$ cat config.mk
export PLATFORM = asap7
export DESIGN_NAME = sram_pack_writer_flat
export DESIGN_NICKNAME = d
export VERILOG_FILES = /design/src/rtl/sram_pack_writer_if.sv /design/src/rtl/sram_pack_writer.sv /design/src/flat_wrapper.sv
export SDC_FILE = /design/constraint.sdc
export NUM_CORES = 1
export LEC_CHECK = 0
export ABC_CLOCK_PERIOD_IN_PS = 200
export BUFFER_PORTS_ARGS = -buffer_cell BUFx2_ASAP7_75t_R
export CAP_MARGIN = 20
export CELL_PAD_IN_SITES_DETAIL_PLACEMENT = 2
export CELL_PAD_IN_SITES_GLOBAL_PLACEMENT = 2
export CORE_MARGIN = 1
export CORE_UTILIZATION = 33
export CORNER = BC
export CTS_CLUSTER_SIZE = 25
export DETAILED_ROUTE_END_ITERATION = 7
export PLACE_DENSITY = 0.81
export SYNTH_ARGS = -nofsm -noshare
export SYNTH_HDL_FRONTEND = slang
export SYNTH_SLANG_ARGS = --single-unit
$ cat constraint.sdc
# times in ps, capacitances in fF
create_clock -name clk -period 200 [get_ports clk]
set_input_delay 10 -clock clk [delete_from_list [all_inputs] [get_ports clk]]
set_output_delay 10 -clock clk [all_outputs]
set_load 3 [all_outputs]
$ cat src/rtl/sram_pack_writer_if.sv
// Bus between the 9-bit sample source, the packing writer and the SRAM write stage.
// The master side drives samples and control; the slave side is the packing writer.
interface sram_pack_writer_if;
    logic        start;
    logic        in_valid;
    logic [8:0]  in_data;
    logic        in_ready;
    logic        flush;
    logic        ry;
    logic        we_n;
    logic [7:0]  w_addr;
    logic [31:0] write_data;
    logic        full;
    logic [8:0]  word_count;

    modport master (
        output start, in_valid, in_data, flush, ry,
        input  in_ready, we_n, w_addr, write_data, full, word_count
    );

    modport slave (
        input  start, in_valid, in_data, flush, ry,
        output in_ready, we_n, w_addr, write_data, full, word_count
    );
endinterface

$ cat src/rtl/sram_pack_writer.sv
// Packs pairs of 9-bit samples into 32-bit SRAM words (low sample in [8:0],
// high sample in [17:9], upper bits zero) and writes them to consecutive
// addresses starting at BASE_ADDR until NUM_WORDS words have been written.
// A flush in the high-sample phase closes a half-filled word with a zero
// upper sample. Each word gets a single-cycle active-low write strobe, then
// the block waits for the SRAM ready before moving on.
module sram_pack_writer #(
    parameter logic [7:0] BASE_ADDR = 8'd0,
    parameter int         NUM_WORDS = 256
) (
    input  logic               clk,
    input  logic               rst_n,
    sram_pack_writer_if.slave  bus
);

    typedef enum logic [2:0] {
        ST_IDLE = 3'd0,
        ST_LO   = 3'd1,
        ST_HI   = 3'd2,
        ST_WR   = 3'd3,
        ST_WAIT = 3'd4,
        ST_FULL = 3'd5
    } state_t;

    // Count value held while the final word of the run is in flight.
    localparam logic [8:0] LAST_COUNT = 9'(NUM_WORDS - 1);

    state_t      state_q;
    logic [7:0]  addr_q;
    logic [17:0] data_q;
    logic [8:0]  count_q;
    logic        full_q;
    logic        we_n_q;
    logic        in_ready_q;

    logic        xfer_s;
    logic        last_word_s;

    // in_ready_q is high exactly in the two sample-collecting states, so it
    // doubles as the "this state accepts a sample" qualifier.
    assign xfer_s      = bus.in_valid & in_ready_q;
    assign last_word_s = (count_q == LAST_COUNT);

    // Packing FSM: state, address, word buffer, counters and all outputs are registered here.
    always_ff @(posedge clk) begin
        if (!rst_n) begin
            state_q    <= ST_IDLE;
            addr_q     <= BASE_ADDR;
            data_q     <= 18'd0;
            count_q    <= 9'd0;
            full_q     <= 1'b0;
            we_n_q     <= 1'b1;
            in_ready_q <= 1'b0;
        end else begin
            case (state_q)
                ST_IDLE, ST_FULL: begin
                    // Arm a new run; the word buffer keeps its old content
                    // until the first sample overwrites it.
                    if (bus.start) begin
                        state_q    <= ST_LO;
                        addr_q     <= BASE_ADDR;
                        count_q    <= 9'd0;
                        full_q     <= 1'b0;
                        in_ready_q <= 1'b1;
                        we_n_q     <= 1'b1;
                    end else begin
                        state_q    <= state_q;
                    end
                end

                ST_LO: begin
                    // Flush is meaningless with nothing captured, so only a transfer moves us on.
                    if (xfer_s) begin
                        data_q[8:0] <= bus.in_data;
                        state_q     <= ST_HI;
                    end else begin
                        state_q     <= ST_LO;
                    end
                end

                ST_HI: begin
                    // A real sample wins over flush when both arrive together.
                    if (xfer_s) begin
                        data_q[17:9] <= bus.in_data;
                        state_q      <= ST_WR;
                        in_ready_q   <= 1'b0;
                        we_n_q       <= 1'b0;
                    end else if (bus.flush) begin
                        data_q[17:9] <= 9'd0;
                        state_q      <= ST_WR;
                        in_ready_q   <= 1'b0;
                        we_n_q       <= 1'b0;
                    end else begin
                        state_q      <= ST_HI;
                    end
                end

                ST_WR: begin
                    // The strobe was raised on entry; drop it after one cycle.
                    we_n_q  <= 1'b1;
                    state_q <= ST_WAIT;
                end

                ST_WAIT: begin
                    // Address and data stay frozen until the SRAM acknowledges.
                    if (bus.ry) begin
                        count_q <= count_q + 9'd1;
                        if (last_word_s) begin
                            state_q <= ST_FULL;
                            full_q  <= 1'b1;
                        end else begin
                            addr_q     <= addr_q + 8'd1;
                            state_q    <= ST_LO;
                            in_ready_q <= 1'b1;
                        end
                    end else begin
                        state_q <= ST_WAIT;
                    end
                end

                default: begin
                    state_q    <= ST_IDLE;
                    full_q     <= 1'b0;
                    we_n_q     <= 1'b1;
                    in_ready_q <= 1'b0;
                end
            endcase
        end
    end

    assign bus.in_ready   = in_ready_q;
    assign bus.we_n       = we_n_q;
    assign bus.w_addr     = addr_q;
    assign bus.write_data = {14'd0, data_q};
    assign bus.full       = full_q;
    assign bus.word_count = count_q;

endmodule

$ cat src/flat_wrapper.sv
// flat-port wrapper written by rule: the top's interface ports become plain ports
module sram_pack_writer_flat 
#(
    parameter logic [7:0] BASE_ADDR = 8'd0,
    parameter int         NUM_WORDS = 256
)
  (clk, rst_n, bus_start, bus_in_valid, bus_in_data, bus_flush, bus_ry, bus_in_ready, bus_we_n, bus_w_addr, bus_write_data, bus_full, bus_word_count);
  sram_pack_writer_if bus_i ();
  input  logic clk;
  input  logic rst_n;
  input wire logic [$bits(bus_i.start)-1:0] bus_start;
  input wire logic [$bits(bus_i.in_valid)-1:0] bus_in_valid;
  input wire logic [$bits(bus_i.in_data)-1:0] bus_in_data;
  input wire logic [$bits(bus_i.flush)-1:0] bus_flush;
  input wire logic [$bits(bus_i.ry)-1:0] bus_ry;
  output wire logic [$bits(bus_i.in_ready)-1:0] bus_in_ready;
  output wire logic [$bits(bus_i.we_n)-1:0] bus_we_n;
  output wire logic [$bits(bus_i.w_addr)-1:0] bus_w_addr;
  output wire logic [$bits(bus_i.write_data)-1:0] bus_write_data;
  output wire logic [$bits(bus_i.full)-1:0] bus_full;
  output wire logic [$bits(bus_i.word_count)-1:0] bus_word_count;
  assign bus_i.start = bus_start;
  assign bus_i.in_valid = bus_in_valid;
  assign bus_i.in_data = bus_in_data;
  assign bus_i.flush = bus_flush;
  assign bus_i.ry = bus_ry;
  assign bus_in_ready = bus_i.in_ready;
  assign bus_we_n = bus_i.we_n;
  assign bus_w_addr = bus_i.w_addr;
  assign bus_write_data = bus_i.write_data;
  assign bus_full = bus_i.full;
  assign bus_word_count = bus_i.word_count;
  sram_pack_writer #(.BASE_ADDR(BASE_ADDR), .NUM_WORDS(NUM_WORDS)) u_core (.clk(clk), .rst_n(rst_n), .bus(bus_i));
endmodule
==> Word level (Yosys, flattened, before mapping) <==
Index checks and enable logic that the tools add are counted.
{ "totals": {"ff_bits": 41} }
{ "op_classes": {"bitwise": 4, "mux": 27, "add_sub_neg": 2, "eq_ne": 11, "n_reduce_logical": 14} }
{ "ops": {"columns": ["operator", "count"], "rows": [
  ["$mux W9", 4],
  ["$mux W8", 3],
  ["$pmux W9 S2", 1],
  ["$pmux W8 S2", 1],
  ["$pmux W3 S5", 1],
  ["$mux W3", 4],
  ["$add A9 B1 Y9 const B", 1],
  ["$eq A9 B8 Y1 const B", 1],
  ["$mux W1", 9],
  ["$add A8 B1 Y8 const B", 1],
  ["$reduce_and A4 Y1", 2],
  ["$eq A3 B2 Y1 const B", 2],
  ["$eq A3 B3 Y1 const B", 2],
  ["$ne A2 B2 Y1 const B", 3],
  ["$pmux W1 S3", 2],
  ["$reduce_and A3 Y1", 2],
  ["$reduce_or A2 Y1", 3],
  ["$reduce_and A5 Y1", 1],
  ["$pmux W1 S4", 1],
  ["$reduce_and A2 Y1", 2],
  ["$reduce_bool A2 Y1", 2],
  ["$eq A3 B1 Y1 const B", 1],
  ["$logic_not A3 Y1", 1],
  ["$ne A3 B2 Y1 const B", 1],
  ["5 further kinds", 7]
]} }

==> Logic depth before layout (Yosys ltp) <==
Gate-level depths: netlist of run 1.
{ "depth": {"word_depth": 4, "ltp_mapped": 7} }

==> Worst setup path before layout of run 1 <==
OpenSTA, ideal clock, no wires.
{ "synth_path": {"path_kind": "register to register", "from": "reg u_core.state_q[0]", "to": "reg u_core.in_ready_q (netlist: u_core.bus.in_ready)", "setup_slack_ps": 14.9, "t_arrival_ps": 170.0, "n_path_buf": 2, "setup_time_ps": 15.1, "required_ps": 184.9, "stages_incl_launch_ff": 7, "period_less_slack_ps": 185.1, "cell_sequence": "DFFHQNx1 > BUFx3 > AND3x1 > BUFx2 > AND3x1 > OA21x2 > OA21x2"} }
{ "synth_via": {"elab_chain_cells": 4, "elab_cells_between_ends": 15} }
{ "synth_rtl": {"columns": ["element", "line", "rtl"], "rows": [
  ["start, declared", "sram_pack_writer.sv:28", "state_t state_q;"],
  ["start signal, assigned", "sram_pack_writer.sv:67", "state_q <= state_q;"],
  ["$eq A3 B3 Y1, or another cell as far along", "sram_pack_writer.sv:55", "case (state_q)"],
  ["$reduce_or A2 Y1 (on tied branches)", null, null],
  ["$ne A2 B2 Y1 (no source line) or $not A1 Y1 (tied branches)", null, null],
  ["$reduce_and A5 Y1 (no source line)", null, null],
  ["end signal, assigned", "sram_pack_writer.sv:53", "in_ready_q <= 1'b0;"],
  ["end signal, assigned", "sram_pack_writer.sv:64", "in_ready_q <= 1'b1;"],
  ["end signal, assigned", "sram_pack_writer.sv:86", "in_ready_q <= 1'b0;"],
  ["end, declared", "sram_pack_writer.sv:34", "logic in_ready_q;"]
]} }
Parallel ways exist; a longest one is shown, timed or not.
A chain may end at the register's enable or synchronous reset.

==> Worst setup path after layout of run 1 <==
{ "layout_path": {"from": "reg u_core.state_q[2]", "to": "reg u_core.addr_q[6] (netlist: u_core.bus.w_addr[6])"} }
{ "layout_via": {"elab_chain_cells": 4, "elab_cells_between_ends": 10} }
{ "layout_rtl": {"columns": ["element", "line", "rtl"], "rows": [
  ["$eq A3 B3 Y1 or $logic_not A3 Y1 (tied branches)", "sram_pack_writer.sv:55", null],
  ["$reduce_or A2 Y1", "sram_pack_writer.sv:55", null],
  ["$ne A2 B2 Y1 (no source line) or $reduce_bool A2 Y1 (tied branches)", null, null],
  ["$reduce_and A4 Y1 (no source line)", null, null],
  ["end signal, assigned", "sram_pack_writer.sv:112", "addr_q <= addr_q + 8'd1;"],
  ["end, declared", "sram_pack_writer.sv:29", "logic [7:0] addr_q;"]
]} }
Parallel ways exist; a longest one is shown, timed or not.

==> flow_summary.yaml, run 1 <==
worst_hold_path:
  min_path_type: "primary input to register"
clock_network:
  cts_buffer_depth: 2
  clockRootBuffer: "BUFx2"
  cts_tree: "built"
  clkSlewWorstSetupHoldPaths_ps: 35
  h-tree-depth: 2
  cts_buffers: 5
  cts_setup_buffers: 0
  clock_sinks: 41
  clock_latency_ps: 43
yosys:
  syn-cell-area_um2: 31.8
  synth_seq_area_share_pct: 37.5
  syn_area_per_cell_um2: 0.119
  synth-seq-cells: 41
  yosysUniqueCellTypes: 30
  synthCells: 267
  yosys_warnings: 1
critical_path:
  startpoint_type: "register"
  cp_max_fo: 7
  crit_required_ps: 233
  critPathBufInv: 1
  critPathSlowestCell: "DFFHQNx1"
  critPathCaptureType: "register"
  arrival_ps: 220
  cp_top_family: "flip-flops"
  critical_path_class: "register to register"
  cp_cell_sequence: "BUFx3 > AO21x1 > NOR2x1 > AND3x1 > AO32x1"
  max_stage_delay_ps: 54
global_routing:
  grt_max_degree: 41
  grt.overflow.total: 0
  grt_usage_pct: 6.76
  grt_pass1_wl_mm: 1.20
  grt_pass1_vias: 2609
pwr:
  leakagePower_nw: 25.7
  internal-power_mw: 0.505
  ir_drop_mv: 7.18
  pwr-share-comb_pct: 21.6
  powerDensity_mw_per_mm2: 18400
  switching_power_mw: 0.219
  switching_share_pct: 30.3
  power_mw: 0.724
  pwr-share-seq_pct: 45.4
  p_clk_share_pct: 33.0
drt:
  dr.pass1.iters: 4
  drtIter0Drc: 42
  ant_nets: 0
  wirelength_um: 745
  via_per_inst: 6.05
  wl_per_cell_um: 1.80
  drc_errors: 0
  via_count: 2505
timing:
  whs_ps: 3.59
  relSlewSlack_pct: 70.1
  period_minus_slack_ps: 187
  final-hold-violation-count: 0
  rsz0062_at_grt: "no"
  worstMarginPinSlew_ps: 95.6
  max_clock_freq_ghz: 5.35
  timing.final.ws_setup_ps: 12.9
  drv_slew: 0
  fin_setup_tns_ps: 0
  fin_crit_sh_pct: 93.5
  setup_violations: 0
  skew_ps: 4.36
final_layout:
  multiInputGateArea_um2: 15.7
  drive_above_1_share_pct: 44.7
  regArea_um2: 12.0
  fin_nets: 356
  area_delta_synth_final_pct: 23.9
  fillers: 647
  diodes: 0
floorplanning:
  coreArea_um2: 95.0
  io_pins: 67
  die-width_um: 11.8
  rows: 36
  start_util_pct: 33.5
  dieArea_um2: 140
  dieHeight_um: 11.8
placed_design:
  place_hpwl_um: 552
  gp_congestion: 0.531
  place_ws_ps: 12.0
  io_buffer_count: 52
status:
  status: "completed"
flow_run:
  maxCapViolations: 0
==> power groups by stage <==
stage | Combinational (mW) | Sequential [mW] | Clock, mW
floorplan | 0.132 | 0.339 | 0
global placement | 0.150 | 0.341 | 0
detailed placement | 0.150 | 0.341 | 0
CTS | 0.155 | 0.329 | 0.243
global route | 0.165 | 0.329 | 0.253
finish | 0.157 | 0.329 | 0.239
==> worst paths after layout <==
check	from	end	slack, ps	depth (start not counted)
setup / recovery	u_core.state_q[2]$_SDFFE_PN0P_	u_core.bus.w_addr[6]$_SDFFE_PN0P_	13	5
hold / removal	bus_in_data[8]	u_core.data_q[17]$_SDFFE_PN0P_	4	4
setup reg to reg	u_core.state_q[2]$_SDFFE_PN0P_	u_core.bus.w_addr[6]$_SDFFE_PN0P_	13	5
hold reg to reg	u_core.bus.word_count[3]$_SDFFE_PN0P_	u_core.bus.word_count[3]$_SDFFE_PN0P_	51	2
==> worst register-to-register path: stages, from the launching register on <==
cell and delay, ps:
DFFHQNx1 54, BUFx3 25, AO21x1 26, NOR2x1 19, AND3x1 32, AO32x1 21
==> cells by family after synthesis <==
kind of cell	share of synthesized area, %
flops	37.5
xor+xnor	1.51
buf+inv	13.0
simple gates	22.3
compound gates	25.4
other cells	0.137
==> flip-flops by register name, summed over array words and instances (netlist names) <==
register,count
u_core.bus.full,1
u_core.data_q,18
u_core.state_q,3
u_core.bus.we_n,1
u_core.bus.in_ready,1
u_core.bus.w_addr,8
u_core.bus.word_count,9
==> routing by layer <==
| metal | GRT usage [%] | wire [um] | up-vias |
|---|---|---|---|
| M1 | - | - | 1028 |
| M2 | 13.5 | 289 | 1331 |
| M3 | 14.0 | 362 | 104 |
| M4 | 2.27 | 49 | 42 |
| M5 | 3.28 | 43 | 0 |
| M6 | 0 | 0 | 0 |
| M7 | 0 | 0 | - |
==> cells in the mapped netlist <==
cell / count / area share (%)
INVx1: 45 / 6.2
DFFHQNx1: 41 / 38
BUFx2: 20 / 4.6
OA211x2: 18 / 6.6
AND2x2: 16 / 4.4
OA21x2: 15 / 4.8
OR3x1: 14 / 3.8
AND3x1: 13 / 3.6
AO21x1: 13 / 3.6
AO22x1: 11 / 4.5
OR2x2: 11 / 3.0
NAND2x1: 8 / 2.2
AND4x1: 5 / 1.6
NOR2x1: 5 / 1.4
OAI21x1: 5 / 1.8
OR4x1: 5 / 1.6
AO32x1: 4 / 1.5
BUFx3: 3 / 0.82
AND5x1: 2 / 0.73
BUFx6f: 2 / 0.92
XNOR2x2: 2 / 1.0
AO221x1: 1 / 0.46
AOI211x1: 1 / 0.55
AOI22x1: 1 / 0.46
INVx2: 1 / 0.18
INVx6: 1 / 0.37
OA31x2: 1 / 0.69
OAI22x1: 1 / 0.46
TIELOx1: 1 / 0.14
XOR2x2: 1 / 0.50
==> layout by cell type (no fill, tap or decap), types with 8 or more instances in the layout <==
cell      count
AND3x1       13
BUFx3        12
AO21x1       13
OR2x2        11
OA21x2       15
BUFx2        72
NAND2x1       8
INVx1        45
TIELOx1      14
AND2x2       16
DFFHQNx1     41
OR3x1        14
AO22x1       11
OA211x2      18
==> repair_timing <==
action,CTS,global route
resized for setup,0,0
hold buffers,11,4
hold endpoints to repair,13,4
==> layout make-up <==
cell class	count	share of cell area (%)
multi-input cells	153	39.7
clock buffers	6	2.03
inverters	47	5.43
flip-flops and latches	41	30.3
clock inverters	2	0.591
repair buffers	79	15.0
well taps	72	5.32
tie cells	14	1.55
==> per-stage QoR <==
stage,instances,area (um2),utilization (%)
floorplan,280,32.4,-
global placement,391,37.3,39.3
detailed placement,391,37.3,39.3
CTS,410,39.2,41.2
global route,414,39.5,41.5
finish,414,39.5,41.5
(Power assumes the default switching activity.)
==> run 2, diff against run 1 <==
--- a/config.mk
+++ b/config.mk
@@ -5,17 +5,17 @@
 export SDC_FILE = /design/constraint.sdc
 export NUM_CORES = 1
 export LEC_CHECK = 0
-export ABC_CLOCK_PERIOD_IN_PS = 200
+export ABC_CLOCK_PERIOD_IN_PS = 150
 export BUFFER_PORTS_ARGS = -buffer_cell BUFx2_ASAP7_75t_R
 export CAP_MARGIN = 20
 export CELL_PAD_IN_SITES_DETAIL_PLACEMENT = 2
 export CELL_PAD_IN_SITES_GLOBAL_PLACEMENT = 2
 export CORE_MARGIN = 1
-export CORE_UTILIZATION = 33
+export CORE_UTILIZATION = 29
 export CORNER = BC
 export CTS_CLUSTER_SIZE = 25
 export DETAILED_ROUTE_END_ITERATION = 7
-export PLACE_DENSITY = 0.81
+export PLACE_DENSITY = 0.75
 export SYNTH_ARGS = -nofsm -noshare
 export SYNTH_HDL_FRONTEND = slang
 export SYNTH_SLANG_ARGS = --single-unit
==> constraint.sdc (replaced) <==
# times in ps, capacitances in fF
create_clock -name clk -period 150 [get_ports clk]
set_input_delay 7.5 -clock clk [delete_from_list [all_inputs] [get_ports clk]]
set_output_delay 7.5 -clock clk [all_outputs]
set_load 3 [all_outputs]
==> flow_summary.yaml, run 2 (same netlist as run 1, synthesis figures left out) <==
global_routing:
  grt_usage_pct: 6.84
  grt.overflow.total: 0
  grt_pass1_wl_mm: 1.34
  grt_pass1_vias: 2727
  grt_max_degree: 22
critical_path:
  critPathCaptureType: "register"
  r2r_setup_slack_ps: -27
  critical_path_class: "register to register"
  r2r_start: "u_core.state_q[2]$_SDFFE_PN0P_"
  reg2reg_to: "u_core.data_q[5]$_SDFFE_PN0P_"
  crit_required_ps: 190
  cp_max_fo: 6
  arrival_ps: 217
  crit_start: "u_core.state_q[2]$_SDFFE_PN0P_"
  startpoint_type: "register"
  ff2ff_path_depth: 7
  cp-endpoint: "u_core.data_q[5]$_SDFFE_PN0P_"
clock_network:
  cts_buffer_depth: 2
  clkSlewWorstSetupHoldPaths_ps: 27
  h-tree-depth: 2
  cts_tree: "built"
  cts_buffers: 5
  clock_latency_ps: 41
  clock_sinks: 41
  clockRootBuffer: "BUFx2"
final_layout:
  instances_no_fill: 449
  fin_nets: 387
  largest_register_ffs: 18
  largest_register: "u_core.data_q"
  area_delta_synth_final_pct: 38.6
  diodes: 0
  utilization_pct: 41.3
  drive_above_1_share_pct: 55.5
  final_common_cell: "BUFx2"
  layout_common_cells: "BUFx2, INVx1, DFFHQNx1"
timing:
  timing.final.ws_setup_ps: -27.2
  fin_crit_sh_pct: 118
  worstMarginPinSlew_ps: 55.0
  period_minus_slack_ps: 177
  setup_violations: 41
  whs_ps: 3.00
  skew_ps: 3.70
  drv_slew: 0
  final-hold-violation-count: 0
  max_clock_freq_ghz: 5.64
  rsz0062_at_grt: "yes"
  relSlewSlack_pct: 82.8
floorplanning:
  start_util_pct: 29.8
  die-width_um: 12.5
  dieHeight_um: 12.5
  rows: 38
  io_pins: 67
  coreArea_um2: 107
  dieArea_um2: 156
drt:
  drc_errors: 0
  drtIter0Drc: 49
  dr.pass1.iters: 3
  via_count: 2689
  wirelength_um: 884
  ant_nets: 0
  via_per_inst: 5.99
  wl_per_cell_um: 1.97
flow_run:
  maxCapViolations: 0
pwr:
  switching_share_pct: 28.5
  ir_drop_mv: 5.57
  leakagePower_nw: 32.1
  switching_power_mw: 0.285
  pwr-share-seq_pct: 43.5
  p_clk_share_pct: 28.3
  pwr-share-comb_pct: 28.3
  internal-power_mw: 0.714
  powerDensity_mw_per_mm2: 22600
placed_design:
  gp_congestion: 0.508
  place_hpwl_um: 621
  io_buffer_count: 52
  placed_cells: 417
status:
  status: "finished with violations"
  failed_checks: "setup timing"
worst_hold_path:
  min_path_type: "primary input to register"
-- run 2: how the worst min path moves through the flow --
stage                        start                             end  slack, ps  cells past startpoint
floorplan           bus_in_data[4]   u_core.data_q[4]$_SDFFE_PN0P_         19                      1
global placement    bus_in_data[4]   u_core.data_q[4]$_SDFFE_PN0P_         32                      2
detailed placement  bus_in_data[4]   u_core.data_q[4]$_SDFFE_PN0P_         32                      2
CTS                 bus_in_data[0]   u_core.data_q[9]$_SDFFE_PN0P_          1                      4
global route        bus_in_data[1]  u_core.data_q[10]$_SDFFE_PN0P_        0.3                      4
finish              bus_in_data[2]  u_core.data_q[11]$_SDFFE_PN0P_          3                      4
-- run 2: cell type report --
cell class | count | area (um2)
clock buffer | 8 | 0.904
timing repair inverter | 1 | 0.0583
sequential | 41 | 12.0
multi-input combinational | 156 | 17.1
timing repair buffer | 106 | 9.05
fill | 705 | 62.8
tap | 76 | 2.22
inverter | 47 | 2.25
tie | 14 | 0.612
-- run 2: repair_timing --
action / CTS / global route
pin swaps: 32 / 20
setup endpoints to repair: 41 / 42
hold buffers: 11 / 0
resized for setup: 28 / 9
cloned: 4 / 1
endpoints found under the hold margin: 13 / 0
setup buffers: 6 / 2
-- run 2: per-stage QoR --
step | setup TNS (ps) | setup WS [ps] | cell area, um2 | power (mW)
floorplan | -769 | -26.1 | 32.9 | 0.637
global placement | -878 | -27.7 | 39.8 | 0.681
detailed placement | -944 | -30.4 | 39.8 | 0.683
CTS | -845 | -27.5 | 43.6 | 0.998
global route | -1073 | -30.8 | 44.1 | 1.03
finish | -912 | -27.2 | 44.1 | 0.999
-- run 2: routing by layer --
layer / wire, um / track usage [%]
M2: 363 / 15.0
M3: 423 / 13.9
M4: 67 / 2.54
M5: 29 / 1.76
M6: 0 / 0
M7: 0 / 0
-- run 2: power groups by stage --
stage	clock, mW	sequential (mW)	combinational, mW
after floorplan	0	0.453	0.184
after global routing	0.303	0.436	0.294
after global placement	0	0.451	0.230
after CTS	0.289	0.435	0.274
final	0.282	0.434	0.283
after detailed placement	0	0.451	0.232
-- run 2: critical path, stage by stage (launching register included) --
cell      delay, ps
DFFHQNx1         42
BUFx6f           17
INVx6             6
OR3x1            23
OR3x1            27
BUFx6f           19
OR2x2            17
OA211x2          24
==> run 3, diff against run 2 <==
--- a/config.mk
+++ b/config.mk
@@ -13,9 +13,9 @@
 export CORE_MARGIN = 1
 export CORE_UTILIZATION = 29
 export CORNER = BC
-export CTS_CLUSTER_SIZE = 25
+export CTS_CLUSTER_SIZE = 8
 export DETAILED_ROUTE_END_ITERATION = 7
-export PLACE_DENSITY = 0.75
+export PLACE_DENSITY_LB_ADDON = 0.1
 export SYNTH_ARGS = -nofsm -noshare
 export SYNTH_HDL_FRONTEND = slang
 export SYNTH_SLANG_ARGS = --single-unit
==> flow_summary.yaml, run 3 (same netlist as run 1, synthesis figures left out) <==
critical_path:
  cp-endpoint: "u_core.bus.word_count[2]$_SDFFE_PN0P_"
  ff2ff_path_depth: 6
  reg2reg_to: "u_core.bus.word_count[2]$_SDFFE_PN0P_"
  startpoint_type: "register"
  r2r_start: "u_core.state_q[2]$_SDFFE_PN0P_"
  crit_required_ps: 183
  cp_max_fo: 6
  critical_path_class: "register to register"
  critPathCaptureType: "register"
  arrival_ps: 214
  r2r_setup_slack_ps: -31
  crit_start: "u_core.state_q[2]$_SDFFE_PN0P_"
global_routing:
  grt.overflow.total: 0
  grt_usage_pct: 6.52
  grt_max_degree: 24
  grt_pass1_wl_mm: 1.28
  grt_pass1_vias: 2741
clock_network:
  cts_buffers: 5
  cts_buffer_depth: 2
  clock_latency_ps: 41
  clock_sinks: 41
  h-tree-depth: 2
  clockRootBuffer: "BUFx2"
  clkSlewWorstSetupHoldPaths_ps: 32
  cts_tree: "built"
flow_run:
  maxCapViolations: 0
final_layout:
  fin_nets: 389
  largest_register_ffs: 18
  largest_register: "u_core.data_q"
  multiInputGateArea_um2: 16.5
  regArea_um2: 12.0
  area_delta_synth_final_pct: 37.5
  fillers: 734
  layout_common_cells: "BUFx2, INVx1, DFFHQNx1"
  diodes: 0
  final_common_cell: "BUFx2"
  utilization_pct: 41.0
  drive_above_1_share_pct: 54.4
drt:
  via_count: 2720
  drtIter0Drc: 69
  drc_errors: 0
  wirelength_um: 828
  ant_nets: 0
  wl_per_cell_um: 1.84
  dr.pass1.iters: 3
  via_per_inst: 6.03
timing:
  setup_violations: 41
  whs_ps: 2.22
  worstMarginPinSlew_ps: 62.9
  timing.final.ws_setup_ps: -30.8
  skew_ps: 3.87
  period_minus_slack_ps: 181
  max_clock_freq_ghz: 5.53
  fin_crit_sh_pct: 121
  relSlewSlack_pct: 80.3
  final-hold-violation-count: 0
  drv_slew: 0
  rsz0062_at_grt: "yes"
  fin_setup_tns_ps: -960
floorplanning:
  dieArea_um2: 156
  coreArea_um2: 107
  dieHeight_um: 12.5
  start_util_pct: 29.8
  rows: 38
  die-width_um: 12.5
  io_pins: 67
pwr:
  leakagePower_nw: 31.6
  powerDensity_mw_per_mm2: 24500
  ir_drop_mv: 7.97
placed_design:
  place_ws_ps: -37.0
  gp_congestion: 0.512
  place_hpwl_um: 602
  io_buffer_count: 52
status:
  status: "finished with violations"
  failed_checks: "setup timing"
worst_hold_path:
  min_path_type: "primary input to register"
==> run 3: power by group <==
part | internal [mW] | total (mW) | switching, mW
Sequential | 0.430 | 0.439 | 0.00842
Combinational | 0.129 | 0.259 | 0.130
Clock | 0.225 | 0.377 | 0.152
==> run 3: final cells by class <==
class                           instances  share of cell area (%)
Multi-Input combinational cell        155                    37.6
Sequential cell                        41                    27.4
Timing Repair Buffer                  109                    20.4
Inverter                               47                    5.09
Tap cell                               76                    5.06
Clock buffer                            8                    2.90
Tie cell                               14                    1.40
Timing Repair inverter                  1                   0.200
==> run 3: worst max-delay path, cell delays in order (launching register included) <==
cell      delay (ps)
DFFHQNx2          47
BUFx6f            15
INVx6              5
OA211x2           32
OR4x1             33
XNOR2x2           23
AND2x2            14
==> run 3: worst min-delay path by stage <==
stage | startpoint | to | slack, ps | cells past startpoint
6_report | bus_in_data[5] | u_core.data_q[14]$_SDFFE_PN0P_ | 2 | 4
5_1_grt | bus_in_data[5] | u_core.data_q[14]$_SDFFE_PN0P_ | 0.1 | 4
4_1_cts | bus_in_data[8] | u_core.data_q[17]$_SDFFE_PN0P_ | 1 | 4
3_5_place_dp | bus_in_data[4] | u_core.data_q[4]$_SDFFE_PN0P_ | 31 | 2
3_3_place_gp | bus_in_data[4] | u_core.data_q[4]$_SDFFE_PN0P_ | 31 | 2
2_1_floorplan | bus_in_data[4] | u_core.data_q[4]$_SDFFE_PN0P_ | 19 | 1
==> run 3: routing by layer <==
metal	global-route usage (%)	routed length (um)
M2	14.4	355
M3	12.9	381
M4	2.20	51
M5	2.36	40
M6	0	0
M7	0	0
==> run 3: repair_timing <==
item                                   4_1_cts  5_1_grt
endpoints found under the hold margin       10        3
gates cloned                                 2        2
pin swaps                                    5       17
setup buffers                                3        3
hold buffers                                10        3
resized for setup                           11       12
setup endpoints to repair                   41       42
==> run 3: metrics by stage <==
stage | instances | cell area, um2 | power [mW]
after floorplan | 280 | 32.9 | 0.637
after global placement | 421 | 40.1 | 0.685
final | 451 | 43.8 | 1.07
after global routing | 451 | 43.8 | 1.10
after detailed placement | 421 | 40.1 | 0.686
after CTS | 444 | 42.9 | 1.07
